### src/rtl/mult_ctrl_fsm_if.sv
// Handshake and strobe bundle between the multiplier controller, the
// shift-and-add datapath and the surrounding system.
interface mult_ctrl_fsm_if;
  logic i_start;
  logic A_out;
  logic load_A;
  logic load_B;
  logic clr_ACC_reg;
  logic load_ACC;
  logic shift_A_reg;
  logic sel_SUM;
  logic Lsb_out;
  logic Msb_out;
  logic o_busy;
  logic o_done;
  logic o_req_b;

  modport master (
    input  i_start, A_out,
    output load_A, load_B, clr_ACC_reg, load_ACC, shift_A_reg, sel_SUM,
           Lsb_out, Msb_out, o_busy, o_done, o_req_b
  );

  modport slave (
    output i_start, A_out,
    input  load_A, load_B, clr_ACC_reg, load_ACC, shift_A_reg, sel_SUM,
           Lsb_out, Msb_out, o_busy, o_done, o_req_b
  );
endinterface

### src/rtl/mult_ctrl_fsm.sv
// Sequencer for the 8-bit shift-and-add multiplier: operand capture,
// WIDTH add/shift iterations, then low/high result byte readout.
module mult_ctrl_fsm #(
  parameter int WIDTH = 8,
  parameter int CNT_W = 4
) (
  input  logic             i_clk,
  input  logic             i_rst_n,
  mult_ctrl_fsm_if.master  ctl
);

  typedef enum logic [2:0] {
    IDLE   = 3'd0,
    LOAD_B = 3'd1,
    CALC   = 3'd2,
    OUT_LO = 3'd3,
    OUT_HI = 3'd4
  } state_t;

  localparam logic [CNT_W-1:0] LAST_ITER = CNT_W'(WIDTH - 1);

  state_t           state, state_nxt;
  logic [CNT_W-1:0] cnt, cnt_nxt;
  // Low during reset and the first cycle after release, so a start held
  // across reset cannot leak a load_A strobe in that window.
  logic             armed;

  always_ff @(posedge i_clk or negedge i_rst_n) begin
    if (!i_rst_n) begin
      state <= IDLE;
      cnt   <= '0;
      armed <= 1'b0;
    end else begin
      state <= state_nxt;
      cnt   <= cnt_nxt;
      armed <= 1'b1;
    end
  end

  always_comb begin
    state_nxt       = state;
    cnt_nxt         = cnt;
    ctl.load_A      = 1'b0;
    ctl.load_B      = 1'b0;
    ctl.clr_ACC_reg = 1'b0;
    ctl.load_ACC    = 1'b0;
    ctl.shift_A_reg = 1'b0;
    ctl.sel_SUM     = 1'b0;
    ctl.Lsb_out     = 1'b0;
    ctl.Msb_out     = 1'b0;
    ctl.o_busy      = 1'b1;
    ctl.o_done      = 1'b0;
    ctl.o_req_b     = 1'b0;

    case (state)
      IDLE: begin
        ctl.o_busy = 1'b0;
        ctl.load_A = ctl.i_start & armed;
        if (ctl.i_start && armed) state_nxt = LOAD_B;
      end
      LOAD_B: begin
        ctl.load_B      = 1'b1;
        ctl.clr_ACC_reg = 1'b1;
        ctl.o_req_b     = 1'b1;
        cnt_nxt         = '0;
        state_nxt       = CALC;
      end
      CALC: begin
        ctl.load_ACC    = 1'b1;
        ctl.shift_A_reg = 1'b1;
        ctl.sel_SUM     = ctl.A_out;
        cnt_nxt         = cnt + CNT_W'(1);
        if (cnt == LAST_ITER) state_nxt = OUT_LO;
      end
      OUT_LO: begin
        ctl.Lsb_out = 1'b1;
        state_nxt   = OUT_HI;
      end
      OUT_HI: begin
        ctl.Msb_out = 1'b1;
        ctl.o_done  = 1'b1;
        state_nxt   = IDLE;
      end
      default: begin
        ctl.o_busy = 1'b0;
        state_nxt  = IDLE;
      end
    endcase
  end

endmodule
### src/flat_wrapper.sv
// flat-port wrapper written by rule: the top's interface ports become plain ports
module mult_ctrl_fsm_flat 
#(
  parameter int WIDTH = 8,
  parameter int CNT_W = 4
)
  (i_clk, i_rst_n, ctl_i_start, ctl_A_out, ctl_load_A, ctl_load_B, ctl_clr_ACC_reg, ctl_load_ACC, ctl_shift_A_reg, ctl_sel_SUM, ctl_Lsb_out, ctl_Msb_out, ctl_o_busy, ctl_o_done, ctl_o_req_b);
  mult_ctrl_fsm_if ctl_i ();
  input  logic i_clk;
  input  logic i_rst_n;
  input wire logic [$bits(ctl_i.i_start)-1:0] ctl_i_start;
  input wire logic [$bits(ctl_i.A_out)-1:0] ctl_A_out;
  output wire logic [$bits(ctl_i.load_A)-1:0] ctl_load_A;
  output wire logic [$bits(ctl_i.load_B)-1:0] ctl_load_B;
  output wire logic [$bits(ctl_i.clr_ACC_reg)-1:0] ctl_clr_ACC_reg;
  output wire logic [$bits(ctl_i.load_ACC)-1:0] ctl_load_ACC;
  output wire logic [$bits(ctl_i.shift_A_reg)-1:0] ctl_shift_A_reg;
  output wire logic [$bits(ctl_i.sel_SUM)-1:0] ctl_sel_SUM;
  output wire logic [$bits(ctl_i.Lsb_out)-1:0] ctl_Lsb_out;
  output wire logic [$bits(ctl_i.Msb_out)-1:0] ctl_Msb_out;
  output wire logic [$bits(ctl_i.o_busy)-1:0] ctl_o_busy;
  output wire logic [$bits(ctl_i.o_done)-1:0] ctl_o_done;
  output wire logic [$bits(ctl_i.o_req_b)-1:0] ctl_o_req_b;
  assign ctl_i.i_start = ctl_i_start;
  assign ctl_i.A_out = ctl_A_out;
  assign ctl_load_A = ctl_i.load_A;
  assign ctl_load_B = ctl_i.load_B;
  assign ctl_clr_ACC_reg = ctl_i.clr_ACC_reg;
  assign ctl_load_ACC = ctl_i.load_ACC;
  assign ctl_shift_A_reg = ctl_i.shift_A_reg;
  assign ctl_sel_SUM = ctl_i.sel_SUM;
  assign ctl_Lsb_out = ctl_i.Lsb_out;
  assign ctl_Msb_out = ctl_i.Msb_out;
  assign ctl_o_busy = ctl_i.o_busy;
  assign ctl_o_done = ctl_i.o_done;
  assign ctl_o_req_b = ctl_i.o_req_b;
  mult_ctrl_fsm #(.WIDTH(WIDTH), .CNT_W(CNT_W)) u_core (.i_clk(i_clk), .i_rst_n(i_rst_n), .ctl(ctl_i));
endmodule
### config.mk
export PLATFORM = asap7
export DESIGN_NAME = mult_ctrl_fsm_flat
export DESIGN_NICKNAME = d
export VERILOG_FILES = /design/src/rtl/mult_ctrl_fsm_if.sv /design/src/rtl/mult_ctrl_fsm.sv /design/src/flat_wrapper.sv
export SDC_FILE = /design/constraint.sdc
export NUM_CORES = 1
export LEC_CHECK = 0
export BUFFER_PORTS_ARGS = -buffer_cell BUFx2_ASAP7_75t_R
export CAP_MARGIN = 15
export CORE_AREA = 0.5 0.5 4.6 4.8
export CORNER = BC
export CTS_CLUSTER_DIAMETER = 40
export CTS_CLUSTER_SIZE = 20
export DETAILED_ROUTE_END_ITERATION = 8
export DIE_AREA = 0 0 5.1 5.3
export PLACE_DENSITY = 0.7
export SLEW_MARGIN = 20
export SYNTH_ARGS = -nofsm -noshare
export SYNTH_HDL_FRONTEND = slang
export SYNTH_SLANG_ARGS = --single-unit
### constraint.sdc
# times in ps, capacitances in fF
create_clock -name i_clk -period 170 [get_ports i_clk]
set_input_delay 25.5 -clock i_clk [delete_from_list [all_inputs] [get_ports i_clk]]
set_output_delay 25.5 -clock i_clk [all_outputs]
set_load 1 [all_outputs]
# After elaboration in Yosys (flattened, before gate mapping)
# Index checks and enable logic that the tools add are counted.
# classes
addsub,1
eq_ne,7
n_bitwise,1
n_reduce_logical,5
muxes,11
# ops
op,n
3-bit one-hot mux with 4 select lines,1
4-bit one-hot mux with 2 select lines,1
1-bit 2-to-1 mux,7
"3-bit by 2-bit == test with 1-bit output, second input constant",2
3-bit 2-to-1 mux,2
"4-bit by 1-bit adder with 4-bit output, second input constant",1
"4-bit by 3-bit == test with 1-bit output, second input constant",1
"2-bit by 1-bit inequality test with 1-bit output, second input constant",2
4-bit OR reduction,1
"3-bit by 1-bit == test with 1-bit output, second input constant",1
"3-bit == test, second input constant",1
3-bit zero test,1
2-bit AND reduction,1
2-bit nonzero test,1
1-bit bitwise AND,1
1-bit logical AND,1
# word_totals
ff_bits,8
in_bits,4
word_cells,28
out_inout_bits,11

# Depth between registers and ports, before layout
# Gate-level depths: netlist of the first run.
# depth
depth_word,3
mapped_depth,4
ltp_nobuf,3

# Worst setup path before layout of the first run
# No wires, ideal clock.
# synth_timing
path_type,reg-to-output
startpoint,register u_core.state[2]
endpoint,output port ctl_o_done
path_buffers,2
t_required_ps,144.5
path_stages_with_launch,5
path_slack_ps,30.7
arrival_ps,113.8
path_cell_list,DFFASRHQNx1 > BUFx2 > INVx1 > AND2x2 > BUFx2
# synth_via
elab_chain_len,2
# synth_lines
item,line_no,rtl
start: declaration,mult_ctrl_fsm.sv:22,"state_t state, state_nxt;"
start signal: assignment,mult_ctrl_fsm.sv:34,state <= state_nxt;
3-bit == test,n/a,
1-bit 2-to-1 mux,n/a,
end: declaration,flat_wrapper.sv:22,output wire logic [$bits(ctl_i.o_done)-1:0] ctl_o_done;
# No other way between the ends.

# Worst setup path in the final report of the first run
# layout_timing
startpoint,register u_core.state[1]
endpoint,output port ctl_load_A
# layout_via
elab_chain_len,2
# layout_lines
item,line_no,rtl
3-bit zero test,mult_ctrl_fsm.sv:55,case (state)
1-bit 2-to-1 mux,mult_ctrl_fsm.sv:55,
end: declaration,flat_wrapper.sv:13,output wire logic [$bits(ctl_i.load_A)-1:0] ctl_load_A;
# No other way between the ends.

==> results of run 1 <==
stage by stage:
step	TNS [ps]	util	area (um^2)	std cells	hold WS (ps)
final	-0.382	0.603	9.89	107	5.58
after global routing	-11.1	0.603	9.89	107	5.80
after detailed placement	0	0.552	9.05	98	30.5
after CTS	-2.80	0.594	9.74	106	5.61
after global placement	0	0.552	9.05	98	30.5
after floorplan	0	-	7.64	59	8.60
placed cells by master (no fill, tap or decap):
cell	Yosys	layout
AND3x4	1	1
AO31x2	1	1
NAND2x1	3	3
BUFx6f	2	1
XNOR2x2	1	1
OR4x1	1	1
TIEHIx1	1	9
NOR2x1	2	2
BUFx3	0	8
AO221x1	2	2
OAI21x1	1	1
AND5x1	3	3
OA21x2	1	1
INVx2	1	2
OAI22x1	1	1
AO21x2	1	1
AND4x2	1	1
BUFx2	5	16
DFFASRHQNx1	8	8
AND3x1	3	3
AND2x4	1	1
AND2x2	3	3
XOR2x2	1	1
INVx1	7	6
synth_stat cells:
| cell | count |
|---|---|
| NOR2x1 | 2 |
| BUFx6f | 2 |
| DFFASRHQNx1 | 8 |
| AO221x1 | 2 |
| AND5x1 | 3 |
| AO31x2 | 1 |
| OAI21x1 | 1 |
| AND4x2 | 1 |
| TIEHIx1 | 1 |
| AND3x4 | 1 |
| AO21x2 | 1 |
| NAND2x1 | 3 |
| BUFx2 | 5 |
| OA21x2 | 1 |
| OAI22x1 | 1 |
| XNOR2x2 | 1 |
| AND2x2 | 3 |
| AND3x1 | 3 |
| AND2x4 | 1 |
| XOR2x2 | 1 |
| OR4x1 | 1 |
| INVx1 | 7 |
| INVx2 | 1 |
metal layers:
| metal | GRT usage | up-vias | part of all wire |
|---|---|---|---|
| M1 | - | 210 | - |
| M2 | 0.145 | 281 | 0.34 |
| M3 | 0.125 | 26 | 0.49 |
| M4 | 0.0212 | 10 | 0.087 |
| M5 | 0.0566 | 0 | 0.071 |
| M6 | 0 | 0 | 0 |
| M7 | 0 | - | 0 |
sequential cells by signal, summed over array words and instances (netlist names):
| name | cells |
|---|---|
| u_core.state | 3 |
| u_core.cnt | 4 |
| u_core.armed | 1 |
cells by family (layout without fill, tap and decap cells):
kind of cell,Yosys count,count (layout),synth area share
AND/OR/NAND/NOR,18,18,0.258
buffers and inverters,15,33,0.140
flip-flops,8,8,0.416
AO/OA/AOI/OAI,7,7,0.136
XOR/XNOR,2,2,0.0440
other,1,9,0.00600
final timing paths:
| check | end | depth (start not counted) | from |
|---|---|---|---|
| min reg2reg | u_core.cnt[3] | 2 | u_core.cnt[3] |
| min in group i_clk | u_core.state[0] | 3 | ctl_i_start |
| max reg2reg | u_core.cnt[3] | 5 | u_core.state[2] |
| max in group asynchronous | u_core.cnt[0] | 2 | i_rst_n |
| min | u_core.state[2] | 2 | i_rst_n |
| max | ctl_load_A | 4 | u_core.state[1] |
timing repair:
action | in CTS | in global routing
gates cloned | 0 | 0
pin swaps | 2 | 1
setup buffers | 4 | 1
endpoints found under the setup margin | 9 | 7
hold endpoints to repair | 8 | 0
hold buffers | 1 | 0
gates resized for setup | 3 | 0
final cells by class:
class                      count  share of cell area
tie                            9              0.0398
timing repair buffer          22               0.181
tap                           30              0.0885
sequential                     8               0.307
inverter                       8              0.0383
multi-input combinational     27               0.323
clock buffer                   3              0.0221
power groups by stage:
stage	registers (W)	clock network (W)	logic, W
after detailed placement	0.000143	0	0.000215
after CTS	0.000133	0.0000485	0.000249
final	0.000129	0.0000474	0.000259
after global routing	0.000131	0.0000503	0.000271
after global placement	0.000143	0	0.000215
after floorplan	0.000125	0	0.000204
==> key figures, run 1 <==
Critical path
  – CP bufs+invs: 2
  – Crit path max fanout: 3
  – WP data required: 145 ps
  – Crit Path Category: reg2out
  – CP max-delay cell: DFFASRHQNx1
  – Crit-path cells: BUFx3 -> AND2x4 -> AND4x2 -> BUFx3
  – Element type at the critical path start: flop
  – Crit path top cell by count: BUFx3
  – Reg-to-reg slack, setup: 13 ps
  – WP data arrival: 145 ps
  – CP delay by family, top: flip-flops
  – Critical path's largest stage delay: 46 ps
  – Worst setup EP type: output port

Floorplan
  – Row cnt: 15
  – Die X: 5.10 um
  – Die Area: 27.0 um^2
  – Starting Density: 0.444
  – Core box area: 16.4 um^2
  – Ports: 15
  – Die height: 5.30 um

CTS
  – CTS H-tree lvls: 1
  – Clk pin slew, worst setup/hold paths: 12 ps
  – Worst-Skew Late Latency: 28 ps
  – CTS Buffer Depth: 2
  – Root Buffer: BUFx2
  – CTS tree: done
  – TritonCTS Sinks: 8
  – Number of CTS-inserted buffers: 3

STA
  – Slew headroom: 0.866
  – Highest Clock Rate: 5.87 GHz
  – RSZ-0062 raised after global routing: true
  – Setup Skew: 1.62 ps
  – Worst-Margin Slew: 42.9 ps
  – Final hold vios: 0
  – Final Max Slew Viols: 0
  – Final worst path period need: 170 ps
  – Fin crit share: 1.00
  – Post-route setup slack: -0.382 ps
  – Final setup fails: 1

Pwr
  – Clock power frac: 0.109
  – Int Power: 0.000269 W
  – Sw frac: 0.382
  – Leakage power: 5.16 nW
  – Sequential power share: 0.296
  – Net Sw Power: 0.000166 W
  – VDD IR-drop max: 8.81 mV
  – PwrDens: 44000 nW/um^2
  – Combinational fraction of design power: 0.595
  – Final Power: 0.000435 W

Route
  – Via count: 527
  – Via density: 4.93
  – Initial DRC Count: 11
  – M3 routed WL: 62 um
  – Final wirelength: 126 um
  – WL/cell: 1.18 um
  – M2 wire length: 43 um
  – Drt drc: 0
  – M4 WL: 11 um
  – Post-DRT Antenna Nets: 0
  – DRT Pass-1 Iters: 2

Placement
  – Post-DP HPWL: 87.3 um
  – Worst slack at placement: 16.2 ps
  – I/O Buffers: 14
  – Final RePlAce weighted congestion: 0.491

Yosys
  – Ys Warns: 1
  – Post-Synthesis Cells: 51
  – Post-Syn Area: 7.29 um^2
  – Yosys top cell by area: DFFASRHQNx1
  – Yosys cell types: 23
  – Post-synthesis register bit count: 8
  – Register area share after synthesis: 0.416
  – Avg Cell Area, Syn: 0.143 um^2
  – Synth top area share: 0.416
  – Synth top area cells: DFFASRHQNx1, BUFx2, AND5x1

Finish
  – Antenna Cells: 0
  – Area Growth Syn to Fin: 35.6%
  – Flip-flop and latch area: 3.03 um^2
  – Share of layout cells above drive strength 1: 0.494
  – Area of the multi-input gates: 3.19 um^2
  – # fillers: 99
  – Final nets: 83

GRT
  – Pin count of the biggest net entering global routing: 9
  – First-pass GRT wire length: 210 um
  – Vias in the first global route: 503
  – Grt total ovfl: 0
  – Global-route usage over all layers: 0.0698

Run status
  – Violated checks: setup timing
  – Status: complete, but fails checks

Run
  – Max-cap check violation count: 0

Min path
  – Type of the worst min-delay path: in2async
Power figures use the tool's default switching activity.
==> run 2: changes to the inputs <==
--- a/config.mk
+++ b/config.mk
@@ -8,5 +8,6 @@
 export BUFFER_PORTS_ARGS = -buffer_cell BUFx2_ASAP7_75t_R
-export CAP_MARGIN = 15
+export CAP_MARGIN = 10
 export CORE_AREA = 0.5 0.5 4.6 4.8
 export CORNER = BC
+export CTS_BUF_LIST = BUFx4_ASAP7_75t_R
 export CTS_CLUSTER_DIAMETER = 40
--- a/constraint.sdc
+++ b/constraint.sdc
@@ -4,2 +4,2 @@
 set_output_delay 25.5 -clock i_clk [all_outputs]
-set_load 1 [all_outputs]
+set_load 0.5 [all_outputs]
==> key figures, run 2 (same netlist as run 1, synthesis figures left out) <==
Route
  – Post-DRT Antenna Nets: 0 (unchanged)
  – Via count: 537 (was 527)
  – DRT Pass-1 Iters: 2 (unchanged)
  – Final wirelength: 126 um (unchanged)
  – Initial DRC Count: 4 (was 11)
  – Drt drc: 0 (unchanged)
  – Via density: 4.93 (about the same)
  – WL/cell: 1.16 um (was 1.18 um)

Finish
  – Share of layout cells above drive strength 1: 0.506 (was 0.494)
  – Final nets: 85 (was 83)
  – Largest register FFs: 4 (unchanged)
  – Commonest non-fill, non-tap cell in the layout: BUFx2 (unchanged)
  – Antenna Cells: 0 (unchanged)
  – Area Growth Syn to Fin: 39.2% (was 35.6%)
  – Most frequent cells in the layout: BUFx2, BUFx3, TIEHIx1 (was BUFx2, TIEHIx1, BUFx3, DFFASRHQNx1, INVx1)
  – Biggest register: u_core.cnt (unchanged)
  – Layout Cells excl Fill: 109 (was 107)
  – Regs by FF count: u_core.cnt x4, u_core.state x3, u_core.armed x1 (unchanged)

Placement
  – Post-DP HPWL: 87.3 um (unchanged)
  – Worst slack at placement: 17.0 ps (was 16.2 ps)
  – I/O Buffers: 14 (unchanged)
  – Placed insts: 98 (unchanged)
  – Final RePlAce weighted congestion: 0.491 (unchanged)

Critical path
  – Crit path max fanout: 3 (unchanged)
  – RR Startpoint: u_core.state[2] (unchanged)
  – Reg2reg path depth: 5 (unchanged)
  – Crit path from: u_core.state[1] (unchanged)
  – Reg-to-reg slack, setup: 14 ps (was 13 ps)
  – WP data arrival: 151 ps (was 145 ps)
  – Crit path to: ctl_load_A (unchanged)
  – Element type at the critical path start: flop (unchanged)
  – WP data required: 145 ps (about the same)
  – Reg-to-reg endpoint: u_core.cnt[3] (unchanged)
  – Crit Path Category: reg2out (unchanged)
  – Worst setup EP type: output port (unchanged)

Min path
  – Type of the worst min-delay path: in2async (unchanged)

STA
  – Final Max Slew Viols: 0 (unchanged)
  – Final setup fails: 6 (was 1)
  – Hold Slack: 9.63 ps (was 5.58 ps)
  – RSZ-0062 raised after global routing: true (unchanged)
  – Highest Clock Rate: 5.67 GHz (was 5.87 GHz)
  – Post-route setup slack: -6.26 ps (was -0.382 ps)
  – Slew headroom: 0.866 (about the same)
  – Final hold vios: 0 (unchanged)
  – Worst-Margin Slew: 43.0 ps (was 42.9 ps)
  – Final worst path period need: 176 ps (was 170 ps)
  – Setup Skew: 0.942 ps (was 1.62 ps)
  – Fin crit share: 1.04 (was 1.00)

GRT
  – Grt total ovfl: 0 (unchanged)
  – Global-route usage over all layers: 0.0671 (was 0.0698)
  – Pin count of the biggest net entering global routing: 8 (was 9)
  – Vias in the first global route: 495 (was 503)
  – First-pass GRT wire length: 208 um (was 210 um)

Pwr
  – Int Power: 0.000289 W (was 0.000269 W)
  – Leakage power: 5.36 nW (was 5.16 nW)
  – Final Power: 0.000451 W (was 0.000435 W)
  – VDD IR-drop max: 9.44 mV (was 8.81 mV)
  – Net Sw Power: 0.000162 W (was 0.000166 W)
  – Clock power frac: 0.146 (was 0.109)
  – Sequential power share: 0.293 (was 0.296)
  – PwrDens: 44400 nW/um^2 (was 44000 nW/um^2)
  – Combinational fraction of design power: 0.561 (was 0.595)
  – Sw frac: 0.359 (was 0.382)

Run
  – Max-cap check violation count: 0 (unchanged)

CTS
  – CTS tree: done (unchanged)
  – TritonCTS Sinks: 8 (unchanged)
  – Clk pin slew, worst setup/hold paths: 10 ps (was 12 ps)
  – Number of CTS-inserted buffers: 3 (unchanged)
  – Worst-Skew Late Latency: 34 ps (was 28 ps)
  – CTS H-tree lvls: 1 (unchanged)
  – Root Buffer: BUFx4 (was BUFx2)
  – CTS Buffer Depth: 2 (unchanged)

Run status
  – Status: complete, but fails checks (unchanged)
  – Violated checks: setup timing (unchanged)

Floorplan
  – Die X: 5.10 um (unchanged)
  – Starting Density: 0.444 (unchanged)
  – Die height: 5.30 um (unchanged)
  – Ports: 15 (unchanged)
  – Core box area: 16.4 um^2 (unchanged)
  – Die Area: 27.0 um^2 (unchanged)
  – Row cnt: 15 (unchanged)
## run 2: cell count changes in the layout (fill, tap and decap cells not counted)
cell,previous run,this run
BUFx6f,1,0
AND2x2,3,2
BUFx4,0,3
BUFx3,8,11
BUFx2,16,13
AND2x4,1,2
## run 2: power by group through the flow
stage / clock, W / sequential, W / combinational, W
after floorplan: 0 / 0.000125 / 0.000199
after global placement: 0 / 0.000143 / 0.000209
after detailed placement: 0 / 0.000143 / 0.000209
after CTS: 0.0000668 / 0.000132 / 0.000249
after global routing: 0.0000683 / 0.000135 / 0.000265
final: 0.0000657 / 0.000132 / 0.000253
## run 2: cell type report
type,instances,area [um^2]
multi-input combinational,27,3.25
sequential,8,3.03
clock buffer,3,0.306
tie,9,0.394
timing repair buffer,24,1.91
fill,96,6.25
inverter,8,0.379
tap,30,0.875
## run 2: worst max-delay path, cell delays in order (launching register included)
cell and delay, ps:
DFFASRHQNx1 45, BUFx3 18, AND2x4 15, AND4x2 25, BUFx3 13
## run 2: worst min-delay path by stage
stage / end / slack, ps / cells after the start
floorplan: u_core.armed / 9 / 0
global placement: u_core.armed / 31 / 1
detailed placement: u_core.armed / 31 / 1
CTS: u_core.state[1] / 9 / 3
global route: u_core.state[1] / 10 / 3
finish: u_core.state[1] / 10 / 3
## run 2: metal layers
layer / vias up / wire length (um) / global-route usage
M7: - / 0 / 0
M6: 0 / 0 / 0
M5: 0 / 7 / 0.0466
M4: 10 / 11 / 0.0212
M3: 33 / 61 / 0.119
M2: 280 / 44 / 0.148
M1: 214 / - / -
## run 2: timing repair
item	CTS	global route
hold buffers	3	0
gates cloned	0	0
endpoints found under the hold margin	8	0
setup endpoints to repair	11	8
pin swaps	1	0
setup buffers	5	0
resized for setup	4	2
## run 2: per-stage QoR
stage	TNS [ps]	utilization	area (um^2)
after floorplan	0	-	7.64
after global placement	0	0.552	9.05
after detailed placement	0	0.552	9.05
after CTS	-24.2	0.614	10.1
after global routing	-41.4	0.619	10.1
final	-22.8	0.619	10.1
